## config.mk

```make
export PLATFORM = ihp-sg13g2
export DESIGN_NAME = zports
export DESIGN_NICKNAME = d
export VERILOG_FILES = /design/src/rtl/zports_pkg.sv /design/src/rtl/zports_sync.sv /design/src/rtl/zports.sv
export SDC_FILE = /design/constraint.sdc
export NUM_CORES = 1
export LEC_CHECK = 0
export ABC_CLOCK_PERIOD_IN_PS = 2900
export BUFFER_PORTS_ARGS = -buffer_cell sg13g2_buf_2
export CORE_AREA = 20 20 89 99
export CTS_CLUSTER_DIAMETER = 80
export DETAILED_ROUTE_END_ITERATION = 8
export DIE_AREA = 0 0 109 119
export PLACE_DENSITY = 0.76
export SLEW_MARGIN = 0
export SYNTH_ARGS = -nofsm -noshare
export SYNTH_HDL_FRONTEND = slang
export SYNTH_SLANG_ARGS = --single-unit
```

## constraint.sdc

```tcl
create_clock -name fclk -period 2.9 [get_ports fclk]
set_input_delay 0.29 -clock fclk [delete_from_list [all_inputs] [get_ports fclk]]
set_output_delay 0.29 -clock fclk [all_outputs]
set_load 0.01 [all_outputs]
```

## src/rtl/zports_pkg.sv

```systemverilog
// Shared constants and types for the zports port-register stage.
package zports_pkg;

   localparam logic [1:0] REG_SL811 = 2'd0;
   localparam logic [1:0] REG_CFG   = 2'd1;
   localparam logic [1:0] REG_IEN   = 2'd2;
   localparam logic [1:0] REG_STAT  = 2'd3;

   localparam int CFG_WIN_LSB    = 0;
   localparam int CFG_ENA_BIT    = 4;
   localparam int CFG_SRST_BIT   = 7;

   localparam int STAT_W5300_BIT = 0;
   localparam int STAT_SL811_BIT = 1;
   localparam int STAT_ZINT_BIT  = 6;
   localparam int STAT_BUSY_BIT  = 7;

   typedef enum logic {
      ST_IDLE = 1'b0,
      ST_HOLD = 1'b1
   } rst_state_t;

endpackage

```

## src/rtl/zports_sync.sv

```systemverilog
// Multi-stage synchroniser for one asynchronous input; resets to 1 so idle
// active-low strobes and interrupts look inactive out of reset.
module zports_sync #(
   parameter int SYNC_STAGES = 2
) (
   input  logic fclk,
   input  logic rst_n,
   input  logic d,
   output logic q
);

   logic [SYNC_STAGES-1:0] ff;

   always_ff @(posedge fclk or negedge rst_n) begin
      if (!rst_n) ff <= '1;
      else        ff <= {ff[SYNC_STAGES-2:0], d};
   end

   assign q = ff[SYNC_STAGES-1];

endmodule

```

## src/rtl/zports.sv

```systemverilog
// Port registers behind the ZX-bus decoder: CFG/IEN/STAT, chip reset generator
// and interrupt merge. Define ZPORTS_INT_LATCH_EN for sticky STAT[1:0] pending bits.
//
// state   | meaning
// ST_HOLD | chip resets asserted, counting RST_CYCLES fclk
// ST_IDLE | chips out of reset, normal operation
module zports
   import zports_pkg::*;
#(
   parameter int RST_CYCLES  = 1000,
   parameter int SYNC_STAGES = 2
) (
   input  logic       fclk,
   input  logic       rst_n,
   input  logic       ports_wrena,
   input  logic       ports_wrstb_n,
   input  logic [1:0] ports_addr,
   input  logic [7:0] ports_wrdata,
   output logic [7:0] ports_rddata,
   output logic [1:0] rommap_win,
   output logic       rommap_ena,
   input  logic       w5300_int_n,
   input  logic       sl811_int_n,
   output logic       w5300_rst_n,
   output logic       sl811_rst_n,
   output logic       zint_n
);

   localparam int CNT_W = (RST_CYCLES > 1) ? $clog2(RST_CYCLES) : 1;
   localparam logic [CNT_W-1:0] CNT_TC = CNT_W'(RST_CYCLES - 1);

   logic       wr_s, wr_s_d;
   logic [1:0] int_s;
   logic       hold_ena;
   logic [1:0] hold_addr;
   logic [7:0] hold_data;
   logic       commit, cfg_wr, soft_rst;
   logic [1:0] ien;
   logic [1:0] pending;
   rst_state_t state, state_nxt;
   logic [CNT_W-1:0] cnt;
   logic       busy, chip_rst_n;

   zports_sync #(.SYNC_STAGES(SYNC_STAGES)) u_sync_wr (
      .fclk(fclk), .rst_n(rst_n), .d(ports_wrstb_n), .q(wr_s));
   zports_sync #(.SYNC_STAGES(SYNC_STAGES)) u_sync_w5300 (
      .fclk(fclk), .rst_n(rst_n), .d(w5300_int_n), .q(int_s[STAT_W5300_BIT]));
   zports_sync #(.SYNC_STAGES(SYNC_STAGES)) u_sync_sl811 (
      .fclk(fclk), .rst_n(rst_n), .d(sl811_int_n), .q(int_s[STAT_SL811_BIT]));

   // Keep sampling the bus while the strobe is low; the last sample wins.
   always_ff @(posedge fclk or negedge rst_n) begin
      if (!rst_n) begin
         wr_s_d    <= 1'b1;
         hold_ena  <= 1'b0;
         hold_addr <= 2'b00;
         hold_data <= 8'h00;
      end else begin
         wr_s_d <= wr_s;
         if (!wr_s) begin
            hold_ena  <= ports_wrena;
            hold_addr <= ports_addr;
            hold_data <= ports_wrdata;
         end
      end
   end

   assign commit   = wr_s & ~wr_s_d & hold_ena;
   assign cfg_wr   = commit & (hold_addr == REG_CFG);
   assign soft_rst = cfg_wr & hold_data[CFG_SRST_BIT];

   wire unused_hold_bits = ^{hold_data[6:5], hold_data[3:2]};

   always_ff @(posedge fclk or negedge rst_n) begin
      if (!rst_n) begin
         rommap_win <= 2'b00;
         rommap_ena <= 1'b0;
         ien        <= 2'b00;
      end else begin
         if (cfg_wr) begin
            rommap_win <= hold_data[CFG_WIN_LSB +: 2];
            rommap_ena <= hold_data[CFG_ENA_BIT];
         end
         if (commit && hold_addr == REG_IEN)
            ien <= hold_data[1:0];
      end
   end

   always_ff @(posedge fclk or negedge rst_n) begin
      if (!rst_n) state <= ST_HOLD;
      else        state <= state_nxt;
   end

   always_comb begin
      state_nxt = state;
      if (soft_rst)
         state_nxt = ST_HOLD;
      else if (state == ST_HOLD && cnt == CNT_TC)
         state_nxt = ST_IDLE;
   end

   always_comb begin
      busy       = (state == ST_HOLD);
      chip_rst_n = (state == ST_IDLE);
   end

   // A soft reset during HOLD restarts the count from zero.
   always_ff @(posedge fclk or negedge rst_n) begin
      if (!rst_n)
         cnt <= '0;
      else if (soft_rst || state == ST_IDLE)
         cnt <= '0;
      else if (cnt != CNT_TC)
         cnt <= cnt + CNT_W'(1);
   end

   assign w5300_rst_n = chip_rst_n;
   assign sl811_rst_n = chip_rst_n;

`ifdef ZPORTS_INT_LATCH_EN
   logic [1:0] int_s_d, int_fall, int_lat, stat_clr;

   assign int_fall = int_s_d & ~int_s;
   assign stat_clr = (commit && hold_addr == REG_STAT) ? hold_data[1:0] : 2'b00;

   // A fresh edge beats a clear landing in the same cycle.
   always_ff @(posedge fclk or negedge rst_n) begin
      if (!rst_n) begin
         int_s_d <= 2'b11;
         int_lat <= 2'b00;
      end else begin
         int_s_d <= int_s;
         if (busy || state_nxt == ST_HOLD)
            int_lat <= 2'b00;
         else
            int_lat <= (int_lat & ~stat_clr) | int_fall;
      end
   end

   assign pending = busy ? 2'b00 : (int_lat | int_fall);
`else
   assign pending = busy ? 2'b00 : ~int_s;
`endif

   always_ff @(posedge fclk or negedge rst_n) begin
      if (!rst_n) zint_n <= 1'b1;
      else        zint_n <= ~|(pending & ien);
   end

   always_comb begin
      ports_rddata = 8'h00;
      case (ports_addr)
         REG_SL811: ports_rddata = 8'hFF;
         REG_CFG: begin
            ports_rddata[CFG_WIN_LSB +: 2] = rommap_win;
            ports_rddata[CFG_ENA_BIT]      = rommap_ena;
         end
         REG_IEN:   ports_rddata[1:0] = ien;
         REG_STAT: begin
            ports_rddata[STAT_W5300_BIT] = pending[STAT_W5300_BIT];
            ports_rddata[STAT_SL811_BIT] = pending[STAT_SL811_BIT];
            ports_rddata[STAT_ZINT_BIT]  = ~zint_n;
            ports_rddata[STAT_BUSY_BIT]  = busy;
         end
         default: ports_rddata = 8'h00;
      endcase
   end

endmodule

```

# Word level (Yosys, flattened, before mapping)
# Index checks and enable logic that the tools add are counted.
# Widths: inputs -> output; s select.
[op_classes]
n_mul = 0
eq_ne = 7
magnitude_cmp = 0
n_reduce_logical = 8
div = 0
bitwise_logic = 9
add_sub_neg = 1
shift = 0
mux = 10
[ops]
columns = ["op", "n"]
rows = [
  ["$mux 10", 2],
  ["$add 10x1->10 const B", 1],
  ["$eq 10x10->1 const B", 1],
  ["$ne 10x10->1 const B", 1],
  ["$pmux 2 s4", 1],
  ["$eq 2x2->1 const B", 3],
  ["$and 1x1->1", 4],
  ["$eq 2x1->1 const B", 2],
  ["$mux 2", 2],
  ["$pmux 2 s2", 1],
  ["$reduce_bool 2->1", 2],
  ["$mux 1", 3],
  ["$not 1->1", 3],
  ["$and 2x2->2", 1],
  ["$logic_and 1x1->1", 2],
  ["$logic_not 2->1", 1],
  ["$not 2->2", 1],
  ["$pmux 1 s2", 1],
  ["$reduce_or 2->1", 1],
  ["$logic_not 1->1", 1],
  ["$logic_or 1x1->1", 1],
]
[word_totals]
mem_count = 0
rom_bits = 0
latch_bits = 0
register_bits = 35
mem_bits_rw = 0
out_inout_bits = 14
word_cells = 48

# Longest topological paths before layout
# Gate-level depths: netlist (run 1).
[logic_depth]
depth_word = 7
mapped_depth = 6
ltp_nobuf = 4

# Cells and area by module
# Synthesis (run 1) repeated with hierarchy kept, for this count alone.
[unflattened]
hier_cells = 129
area_unflattened_um2 = 2559.9
[modules_own_cells]
columns = ["module", "area_per_inst_um2", "seq_area_each_um2", "instances", "cells_per_inst"]
rows = [
  ["zports", 2222.5, 1224.7, 1, 117],
  ["zports_sync", 112.5, 98.0, 3, 4],
]

# Worst setup path before layout (run 1)
# OpenSTA, ideal clock, no wires.
[synth_timing]
path_kind = "reg-to-reg"
start = "reg u_sync_wr.ff[1]"
end = "reg cnt[2]"
slack_ns = 1.921
required_ns = 2.780
path_stages_with_launch = 7
setup_time_ns = 0.120
arrival_time_ns = 0.859
n_path_buf = 2
path_cell_list = "dfrbpq_1 buf_16 nand3b_1 nor3_2 a21o_2 buf_8 nor3_2"
[synth_between]
elab_chain_len = 6
[synth_rtl]
columns = ["item", "line", "text"]
rows = [
  ["start: declaration", "zports_sync.sv:12", "logic [SYNC_STAGES-1:0] ff;"],
  ["start signal: assignment", "zports_sync.sv:16", "else ff <= {ff[SYNC_STAGES-2:0], d};"],
  ["$and 1x1->1 * (2 in a row)", "zports.sv:68", "assign commit = wr_s & ~wr_s_d & hold_ena;"],
  ["$and 1x1->1 *", "zports.sv:69", "assign cfg_wr = commit & (hold_addr == REG_CFG);"],
  ["$and 1x1->1 *", "zports.sv:70", "assign soft_rst = cfg_wr & hold_data[CFG_SRST_BIT];"],
  ["$logic_or 1x1->1 *", "zports.sv:111", "else if (soft_rst || state == ST_IDLE)"],
  ["$mux 10 or $reduce_bool 2->1 (tied branches)", "--", ""],
  ["end signal: assignment", "zports.sv:114", "cnt <= cnt + CNT_W'(1);"],
  ["end: declaration", "zports.sv:41", "logic [CNT_W-1:0] cnt;"],
]
# Every way passes the cells marked *; elsewhere a longest branch is shown, timed or not.
# A chain may end at the register's enable or synchronous reset.

# Worst setup path after layout (run 1)
# Same ends and word-level chain as after synthesis.

==> flow_summary.yaml, run 1 <==
drt:
  vias: 957
  ant_nets: 0
  wl_um: 3720
  detail_route.wl_per_cell_um: 23.7
  firstDrtPassIters: 4
  wl_metal3_um: 1690
  top_layer: "Metal4"
  avgViaCountPerCell: 6.10
  remaining_drc_errors: 0
  metal4RoutedLength_um: 115
  drt_iter0_markers: 43
  wl_metal2_um: 1910
critical_path:
  r2r_end: "cnt[2]$_DFFE_PN0P_"
  start_kind: "register"
  cp.arrival_ns: 1.34
  rrSetupSlack_ns: 1.65
  r2r_cells: 5
  crit_fanout: 7
  path_class: "reg -> reg"
  regToRegStartpoint: "u_sync_wr.ff[1]$_DFF_PN1_"
  endpoint_kind: "register"
  critical_path_required_ns: 2.99
sta:
  setup_viol: 0
  worstMarginPinSlew_ns: 0.297
  relSlewSlack_pct: 88.2
  setup-tns-final_ns: 0
  fmax_ghz: 0.799
  fanout_violations: 0
  hold_violations: 0
  min_period_ns: 1.25
  maxSlewViolCount: 0
  skew_ns: 0.00276
  rsz0062_at_grt: "no"
  fin_crit_sh_pct: 43.2
grt:
  antenna_found_initial: 0
  grt_pass1_wl_um: 5930
  first_global_vias: 970
  grtUsageTotal_pct: 4.31
  grt_overflow: 0
  grt_max_degree: 9
min_path:
  hold_end: "u_sync_sl811.ff[0]$_DFF_PN1_"
  hp-class: "in -> reg"
  min_from: "sl811_int_n"
  min_path_cells: 2
floorplan:
  rows: 20
  initial_utilization_pct: 48.0
  die-area_um2: 13000
  fp.dieW_um: 109
  die_y_um: 119
  io_pins: 30
  n_tap_cell: 0
  core-area_um2: 5190
pwr:
  ir_drop_mv: 1.18
  powerDensity_nw_per_um2: 384
  p_leak_uw: 0.163
synth:
  yosysMostFrequentCell: "dfrbpq_1"
  seq_area_frac_synth_pct: 61.0
  yosysTopAreaCellShare_pct: 61.0
  synth_area_leaders: "dfrbpq_1 61%, mux2_2 5.6%, nand2_1 3.2%, xnor2_1 2.9%, inv_1 2.6%"
  synthFlopType: "dfrbpq_1"
  ys_ff_latch: 31
  ys_types: 25
  ys_warn_count: 1
  synth_commonest_cells: "31 x dfrbpq_1, 12 x inv_1, 11 x nand2_1"
  syn_area_um2: 2490
  syn_nets: 138
  syn_inst: 122
  postSynthAreaPerCell_um2: 20.4
  synth_largest_area_cell: "dfrbpq_1"
placement:
  placedCellCount: 147
  numPortBuffers: 25
  routabilityCongestion: 0.579
  dp.final_hpwl_um: 2860
clock_network:
  insertion_delay_ns: 0.21
  cts_buffers: 9
  ctsHoldBuffers: 0
  cts_buffer_depth: 2
  cts.sink_count: 31
  cts_resized: 0
  cts_tree: "done"
  clkTransAtPathRegs_ns: 0.04
  cts-htree-levels: 3
  cts_setup_buffers: 0
  cts_root_buffer: "buf_4"
layout:
  regArea_um2: 1520
  n_fill_cell: 293
  num_antenna_cells: 0
  area_growth_pct: 12.4
  final_nets: 174
  multi_input_area_um2: 809
  final_cells: 157
  drive_gt1_share_pct: 32.5
status:
  status: "finished, final reports clean"
run:
  maxCapViolCount: 0
[report_power, final]
group / switching (uW) / internal, uW
Sequential: 45.8 / 678
Clock: 91.4 / 114
Combinational: 71.6 / 74.1
[registers in the layout (all words and copies together) (netlist names)]
name,count
ien,2
hold_ena,1
rommap_ena,1
busy,1
u_sync_wr.ff,2
cnt,10
zint_n,1
u_sync_sl811.ff,2
rommap_win,2
hold_data,4
u_sync_w5300.ff,2
wr_s_d,1
hold_addr,2
[through the flow]
step / hold slack [ns] / total power [uW] / setup WS [ns] / utilization [%] / cell area (um^2)
finish: 0.179 / 1080 / 1.65 / 54.0 / 2800
global route: 0.163 / 1120 / 1.56 / 54.0 / 2800
CTS: 0.172 / 1080 / 1.64 / 54.0 / 2800
detailed placement: 0.184 / 875 / 1.65 / 51.3 / 2660
global placement: 0.184 / 863 / 1.67 / 51.3 / 2660
floorplan: 0.184 / 822 / 1.92 / - / 2490
[routing by layer]
metal   up-vias  GRT usage (%)
Metal1      504              -
Metal2      431           11.3
Metal3       22           6.58
Metal4        0              0
Metal5        -              0
[critical path: stages, from the launching register on]
cell and delay, ns:
dfrbpq_1 0.23, nand3b_1 0.18, nor3_2 0.22, a21o_2 0.20, buf_1 0.21, nor3_2 0.08
[cell families after synthesis]
family,count (synthesis),share of synthesized area (%)
AND/OR/NAND/NOR,42,15.7
flip-flops,31,61.0
buffers and inverters,18,6.56
AO/OA/AOI/OAI,17,7.06
XOR/XNOR,7,4.08
multiplexers,7,5.61
[cell usage in the layout (no fill, tap or decap), drive strengths merged]
master and instances:
xnor2 5, inv 13, nor2 12, o21ai 5, and3 1, nor3 6, buf 40, nand2b 2
mux2 7, a21oi 5, a22oi 6, or3 1, nor4 2, nand3 5, xor2 2, nand2 11
a21o 1, dfrbpq 31, nand4 1, nand3b 1
[final cells by class]
| cell class | instances | area share, % |
|---|---|---|
| flip-flops and latches | 31 | 54.2 |
| multi-input cells | 73 | 28.9 |
| repair buffers | 31 | 9.66 |
| clock buffers | 9 | 4.67 |
| inverters | 12 | 2.33 |
| clock inverters | 1 | 0.194 |
[how the worst max path moves through the flow]
stage	end	startpoint	cells past startpoint	slack, ns
final	cnt[2]$_DFFE_PN0P_	u_sync_wr.ff[1]$_DFF_PN1_	5	1.65
after global routing	cnt[5]$_DFFE_PN0P_	u_sync_wr.ff[1]$_DFF_PN1_	5	1.56
after CTS	cnt[5]$_DFFE_PN0P_	u_sync_wr.ff[1]$_DFF_PN1_	5	1.64
after detailed placement	cnt[5]$_DFFE_PN0P_	u_sync_wr.ff[1]$_DFF_PN1_	5	1.65
after global placement	cnt[2]$_DFFE_PN0P_	u_sync_wr.ff[1]$_DFF_PN1_	5	1.67
after floorplan	cnt[2]$_DFFE_PN0P_	u_sync_wr.ff[1]$_DFF_PN1_	6	1.92
Note: power is estimated with default switching activity, not from simulation.
==> inputs of run 2 (changes only) <==
--- a/config.mk
+++ b/config.mk
@@ -5,7 +5,7 @@
 export SDC_FILE = /design/constraint.sdc
 export NUM_CORES = 1
 export LEC_CHECK = 0
-export ABC_CLOCK_PERIOD_IN_PS = 2900
+export ABC_CLOCK_PERIOD_IN_PS = 1200
 export BUFFER_PORTS_ARGS = -buffer_cell sg13g2_buf_2
 export CORE_AREA = 20 20 89 99
 export CTS_CLUSTER_DIAMETER = 80
==> constraint.sdc (replaced) <==
create_clock -name fclk -period 1.2 [get_ports fclk]
set_input_delay 0.12 -clock fclk [delete_from_list [all_inputs] [get_ports fclk]]
set_output_delay 0.12 -clock fclk [all_outputs]
set_load 0.01 [all_outputs]
==> flow_summary.yaml, run 2 (synthesized netlist as in run 1, its figures left out) <==
layout:
  final_cell_mix: "31 x dfrbpq_1, 26 x buf_2, 13 x inv_1, 11 x nand2_1, 9 x buf_4"
  drive_gt1_share_pct: 32.1
  area_growth_pct: 15.0
  layout_commonest_cell: "dfrbpq_1"
  final_nets: 179
  biggestRegsByFlops: "cnt: 10 flops, hold_data: 4 flops"
  top_register: "cnt"
  n_fill_cell: 278
  num_antenna_cells: 0
  largest_reg_flops: 10
  fin_util_pct: 55.2
clock_network:
  insertion_delay_ns: 0.21
  cts-htree-levels: 3
  clkTransAtPathRegs_ns: 0.04
  cts_buffer_depth: 2
  cts_buffers: 9
  cts.sink_count: 31
  cts_tree: "done"
  cts_root_buffer: "buf_4"
critical_path:
  regToRegStartpoint: "cnt[0]$_DFFE_PN0P_"
  path_class: "reg -> reg"
  crit_start: "cnt[0]$_DFFE_PN0P_"
  max_stage_delay_ns: 0.26
  rrSetupSlack_ns: 0.15
  crit_fanout: 7
  crit_chain: "nand3_1, nor4_1, xnor2_1, nor2_2"
  endpoint_kind: "register"
  critPathSlowestCell: "nand3_1"
  start_kind: "register"
  critical_path_required_ns: 1.29
  cp.arrival_ns: 1.15
sta:
  fmax_ghz: 0.949
  setup-tns-final_ns: 0
  skew_ns: 0.00401
  fanout_violations: 0
  min_period_ns: 1.05
  setup_viol: 0
  hold_violations: 0
  maxSlewViolCount: 0
  fin_crit_sh_pct: 87.8
  relSlewSlack_pct: 88.9
  worstMarginPinSlew_ns: 0.279
  rsz0062_at_grt: "no"
grt:
  grt_pass1_wl_um: 5950
  grt_max_degree: 9
  grtUsageTotal_pct: 4.25
  grt_overflow: 0
  antenna_found_initial: 0
  first_global_vias: 974
floorplan:
  die-area_um2: 13000
  rows: 20
  initial_utilization_pct: 48.0
  fp.dieW_um: 109
  io_pins: 30
  core-area_um2: 5190
  die_y_um: 119
  n_tap_cell: 0
drt:
  ant_nets: 0
  wl_metal2_um: 1940
  avgViaCountPerCell: 5.88
  remaining_drc_errors: 0
  firstDrtPassIters: 4
  detail_route.wl_per_cell_um: 22.8
  metal4RoutedLength_um: 86
  vias: 952
  drt_iter0_markers: 50
  wl_metal3_um: 1660
  top_layer: "Metal4"
  wl_um: 3690
placement:
  routabilityCongestion: 0.579
  dp.final_hpwl_um: 2900
  numPortBuffers: 25
run:
  maxCapViolCount: 0
min_path:
  hp-class: "in -> reg"
  min_from: "ports_wrdata[4]"
pwr:
  powerDensity_nw_per_um2: 913
  p_leak_uw: 0.162
  ir_drop_mv: 6.96
status:
  status: "finished, final reports clean"
run 2: cell count changes in the layout (fill, tap and decap cells not counted):
cell,before,now
dlygate4sd3_1,0,3
buf_2,25,26
buf_1,6,7
run 2: layout make-up:
| cell class | instances | area (um^2) | share of cell area [%] |
|---|---|---|---|
| Clock inverter | 1 | 5.44 | 0.190 |
| Sequential cell | 31 | 1520 | 53.0 |
| Inverter | 12 | 65.3 | 2.28 |
| Multi-Input combinational cell | 73 | 809 | 28.2 |
| Timing Repair Buffer | 36 | 336 | 11.7 |
| Clock buffer | 9 | 131 | 4.56 |
run 2: final timing paths:
kind	end	cells past startpoint
min reg2reg	u_sync_w5300.ff[1]$_DFF_PN1_	0
max in group asynchronous	cnt[4]$_DFFE_PN0P_	2
min in group asynchronous	cnt[5]$_DFFE_PN0P_	1
min	hold_data[4]$_DFFE_PN0N_	2
max reg2reg	cnt[9]$_DFFE_PN0P_	4
max	cnt[9]$_DFFE_PN0P_	4
run 2: what timing repair did:
action,CTS,global route
hold buffers,0,3
setup buffers,0,0
endpoints found under the hold margin,0,3
resized for setup,0,0
run 2: critical path, delay by kind of cell (launching register included):
family,cells,cell delay [ns]
flip-flops,1,0.23
AND/OR/NAND/NOR,3,0.57
XOR/XNOR,1,0.15
run 2: power by group:
group / internal, uW / switching, uW / total [uW]
Clock: 276 / 227 / 503
Combinational: 185 / 180 / 365
Sequential: 1640 / 108 / 1750
run 2: per-stage QoR:
step	setup slack [ns]	instance area, um^2	power [uW]	instances	hold slack [ns]
final	0.146	2860	2610	162	0.108
after global placement	0.217	2680	2090	149	0.184
after global routing	0.0363	2860	2720	162	0.0880
after CTS	0.124	2820	2630	159	0.00657
after detailed placement	0.149	2680	2120	149	0.188
after floorplan	0.221	2490	1990	122	0.171
run 2: layer usage:
metal / track usage [%] / up-vias
Metal4: 0 / 0
Metal1: - / 516
Metal2: 11.2 / 423
Metal3: 6.50 / 13
Metal5: 0 / -
==> inputs of run 3 (changes only) <==
--- a/config.mk
+++ b/config.mk
@@ -12,6 +12,7 @@
 export DETAILED_ROUTE_END_ITERATION = 8
 export DIE_AREA = 0 0 109 119
 export PLACE_DENSITY = 0.76
+export SETUP_SLACK_MARGIN = 0.15
 export SLEW_MARGIN = 0
 export SYNTH_ARGS = -nofsm -noshare
 export SYNTH_HDL_FRONTEND = slang
==> flow_summary.yaml, run 3 (synthesized netlist as in run 1, its figures left out) <==
pwr:
  ir_drop_mv: 6.98
  p_leak_uw: 0.162
  total_power_uw: 2640
  powerDensity_nw_per_um2: 911
layout:
  drive_gt1_share_pct: 33.9
  final_nets: 182
  num_antenna_cells: 0
  biggestRegsByFlops: "cnt: 10 flops, hold_data: 4 flops"
  largest_reg_flops: 10
  area_growth_pct: 16.5
  final_area_um2: 2900
  final_cell_mix: "31 x dfrbpq_1, 28 x buf_2, 12 x inv_1, 11 x nand2_1, 9 x buf_4"
  top_register: "cnt"
  layout_commonest_cell: "dfrbpq_1"
drt:
  detail_route.wl_per_cell_um: 22.6
  drt_iter0_markers: 55
  ant_nets: 0
  firstDrtPassIters: 4
  avgViaCountPerCell: 5.87
  wl_um: 3730
  metal4RoutedLength_um: 100
  remaining_drc_errors: 0
  wl_metal3_um: 1700
  vias: 969
  wl_metal2_um: 1930
grt:
  first_global_vias: 990
  grt_max_degree: 9
  grt_pass1_wl_um: 6030
  grtUsageTotal_pct: 4.32
  use_metal2_pct: 11.4
  grt_overflow: 0
  metal3_usage_pct: 6.58
  metal4_usage_pct: 0
  busiest_layer: "Metal2"
  antenna_found_initial: 0
sta:
  worstMarginPinSlew_ns: 0.257
  fanout_violations: 0
  skew_ns: 0.00394
  min_period_ns: 0.988
  whs_ns: 0.107
  setup_viol: 0
  setup-tns-final_ns: 0
  fin_crit_sh_pct: 82.4
  maxSlewViolCount: 0
  hold_violations: 0
  rsz0062_at_grt: "yes"
  relSlewSlack_pct: 89.7
  fmax_ghz: 1.01
status:
  status: "finished, final reports clean"
clock_network:
  cts_buffer_depth: 2
  insertion_delay_ns: 0.21
  cts.sink_count: 31
  cts_buffers: 9
  cts-htree-levels: 3
  clkTransAtPathRegs_ns: 0.04
  cts_tree: "done"
  cts_root_buffer: "buf_4"
floorplan:
  initial_utilization_pct: 48.0
  fp.dieW_um: 109
  n_tap_cell: 0
  die-area_um2: 13000
  die_y_um: 119
  core-area_um2: 5190
  io_pins: 30
  rows: 20
critical_path:
  crit_chain: "nand3b_1, nor3_2, a21o_2, buf_2, nor3_2"
  endpoint_kind: "register"
  critPathSlowestCell: "dfrbpq_1"
  crit_fanout: 8
  cp.arrival_ns: 1.08
  cp.buffers_inverters: 1
  max_stage_delay_ns: 0.23
  start_kind: "register"
  crit_family: "simple AND/OR/NAND/NOR gates"
  critical_path_required_ns: 1.29
  path_common_cell: "nor3_2"
  path_class: "reg -> reg"
placement:
  routabilityCongestion: 0.579
  place_area_um2: 2680
  dp.final_hpwl_um: 2900
  numPortBuffers: 25
run:
  maxCapViolCount: 0
min_path:
  hp-class: "in -> reg"
run 3: final timing paths:
check / to / slack (ns) / from / cells past startpoint
worst max-delay path: cnt[2]$_DFFE_PN0P_ / 0.21 / u_sync_wr.ff[1]$_DFF_PN1_ / 5
worst min-delay path: hold_data[4]$_DFFE_PN0N_ / 0.11 / ports_wrdata[4] / 2
worst max register to register: cnt[2]$_DFFE_PN0P_ / 0.21 / u_sync_wr.ff[1]$_DFF_PN1_ / 5
worst min register to register: u_sync_w5300.ff[1]$_DFF_PN1_ / 0.19 / u_sync_w5300.ff[0]$_DFF_PN1_ / 0
max in group asynchronous: cnt[3]$_DFFE_PN0P_ / 0.77 / rst_n / 2
min in group asynchronous: cnt[5]$_DFFE_PN0P_ / 0.13 / rst_n / 1
run 3: metrics by stage:
| stage | setup slack [ns] | util [%] | std cells |
|---|---|---|---|
| floorplan | 0.221 | - | 122 |
| global placement | 0.217 | 51.6 | 149 |
| finish | 0.212 | 55.9 | 165 |
| CTS | 0.171 | 54.7 | 162 |
| detailed placement | 0.149 | 51.6 | 149 |
| global route | 0.141 | 55.9 | 165 |
run 3: timing repair:
item | CTS | global route
endpoints found under the setup margin | 1 | 7
resized for setup | 0 | 3
hold buffers | 0 | 3
hold endpoints to repair | 0 | 3
setup buffers | 3 | 0
pin swaps | 1 | 0
run 3: report_power, final:
part / switching, uW / internal (uW)
Clock: 227 / 276
Combinational: 188 / 202
Sequential: 112 / 1640
Total: 527 / 2120
run 3: area by class of cell:
type | count | area [um^2]
sequential | 31 | 1520
fill | 274 | 2290
multi-input combinational | 73 | 820
clock inverter | 1 | 5.44
timing repair buffer | 39 | 361
clock buffer | 9 | 131
inverter | 12 | 67.1
run 3: metal layers:
metal | up-vias | part of all wire, %
Metal5 | - | 0
Metal4 | 0 | 2.7
Metal3 | 19 | 46
Metal2 | 429 | 52
Metal1 | 521 | -
run 3: worst register-to-register path: cells and delay by family, from the launching register on:
family          cells  stage delay [ns]
buf+inv             1             0.15
simple gates        3             0.35
compound gates      1             0.14
flops               1             0.23
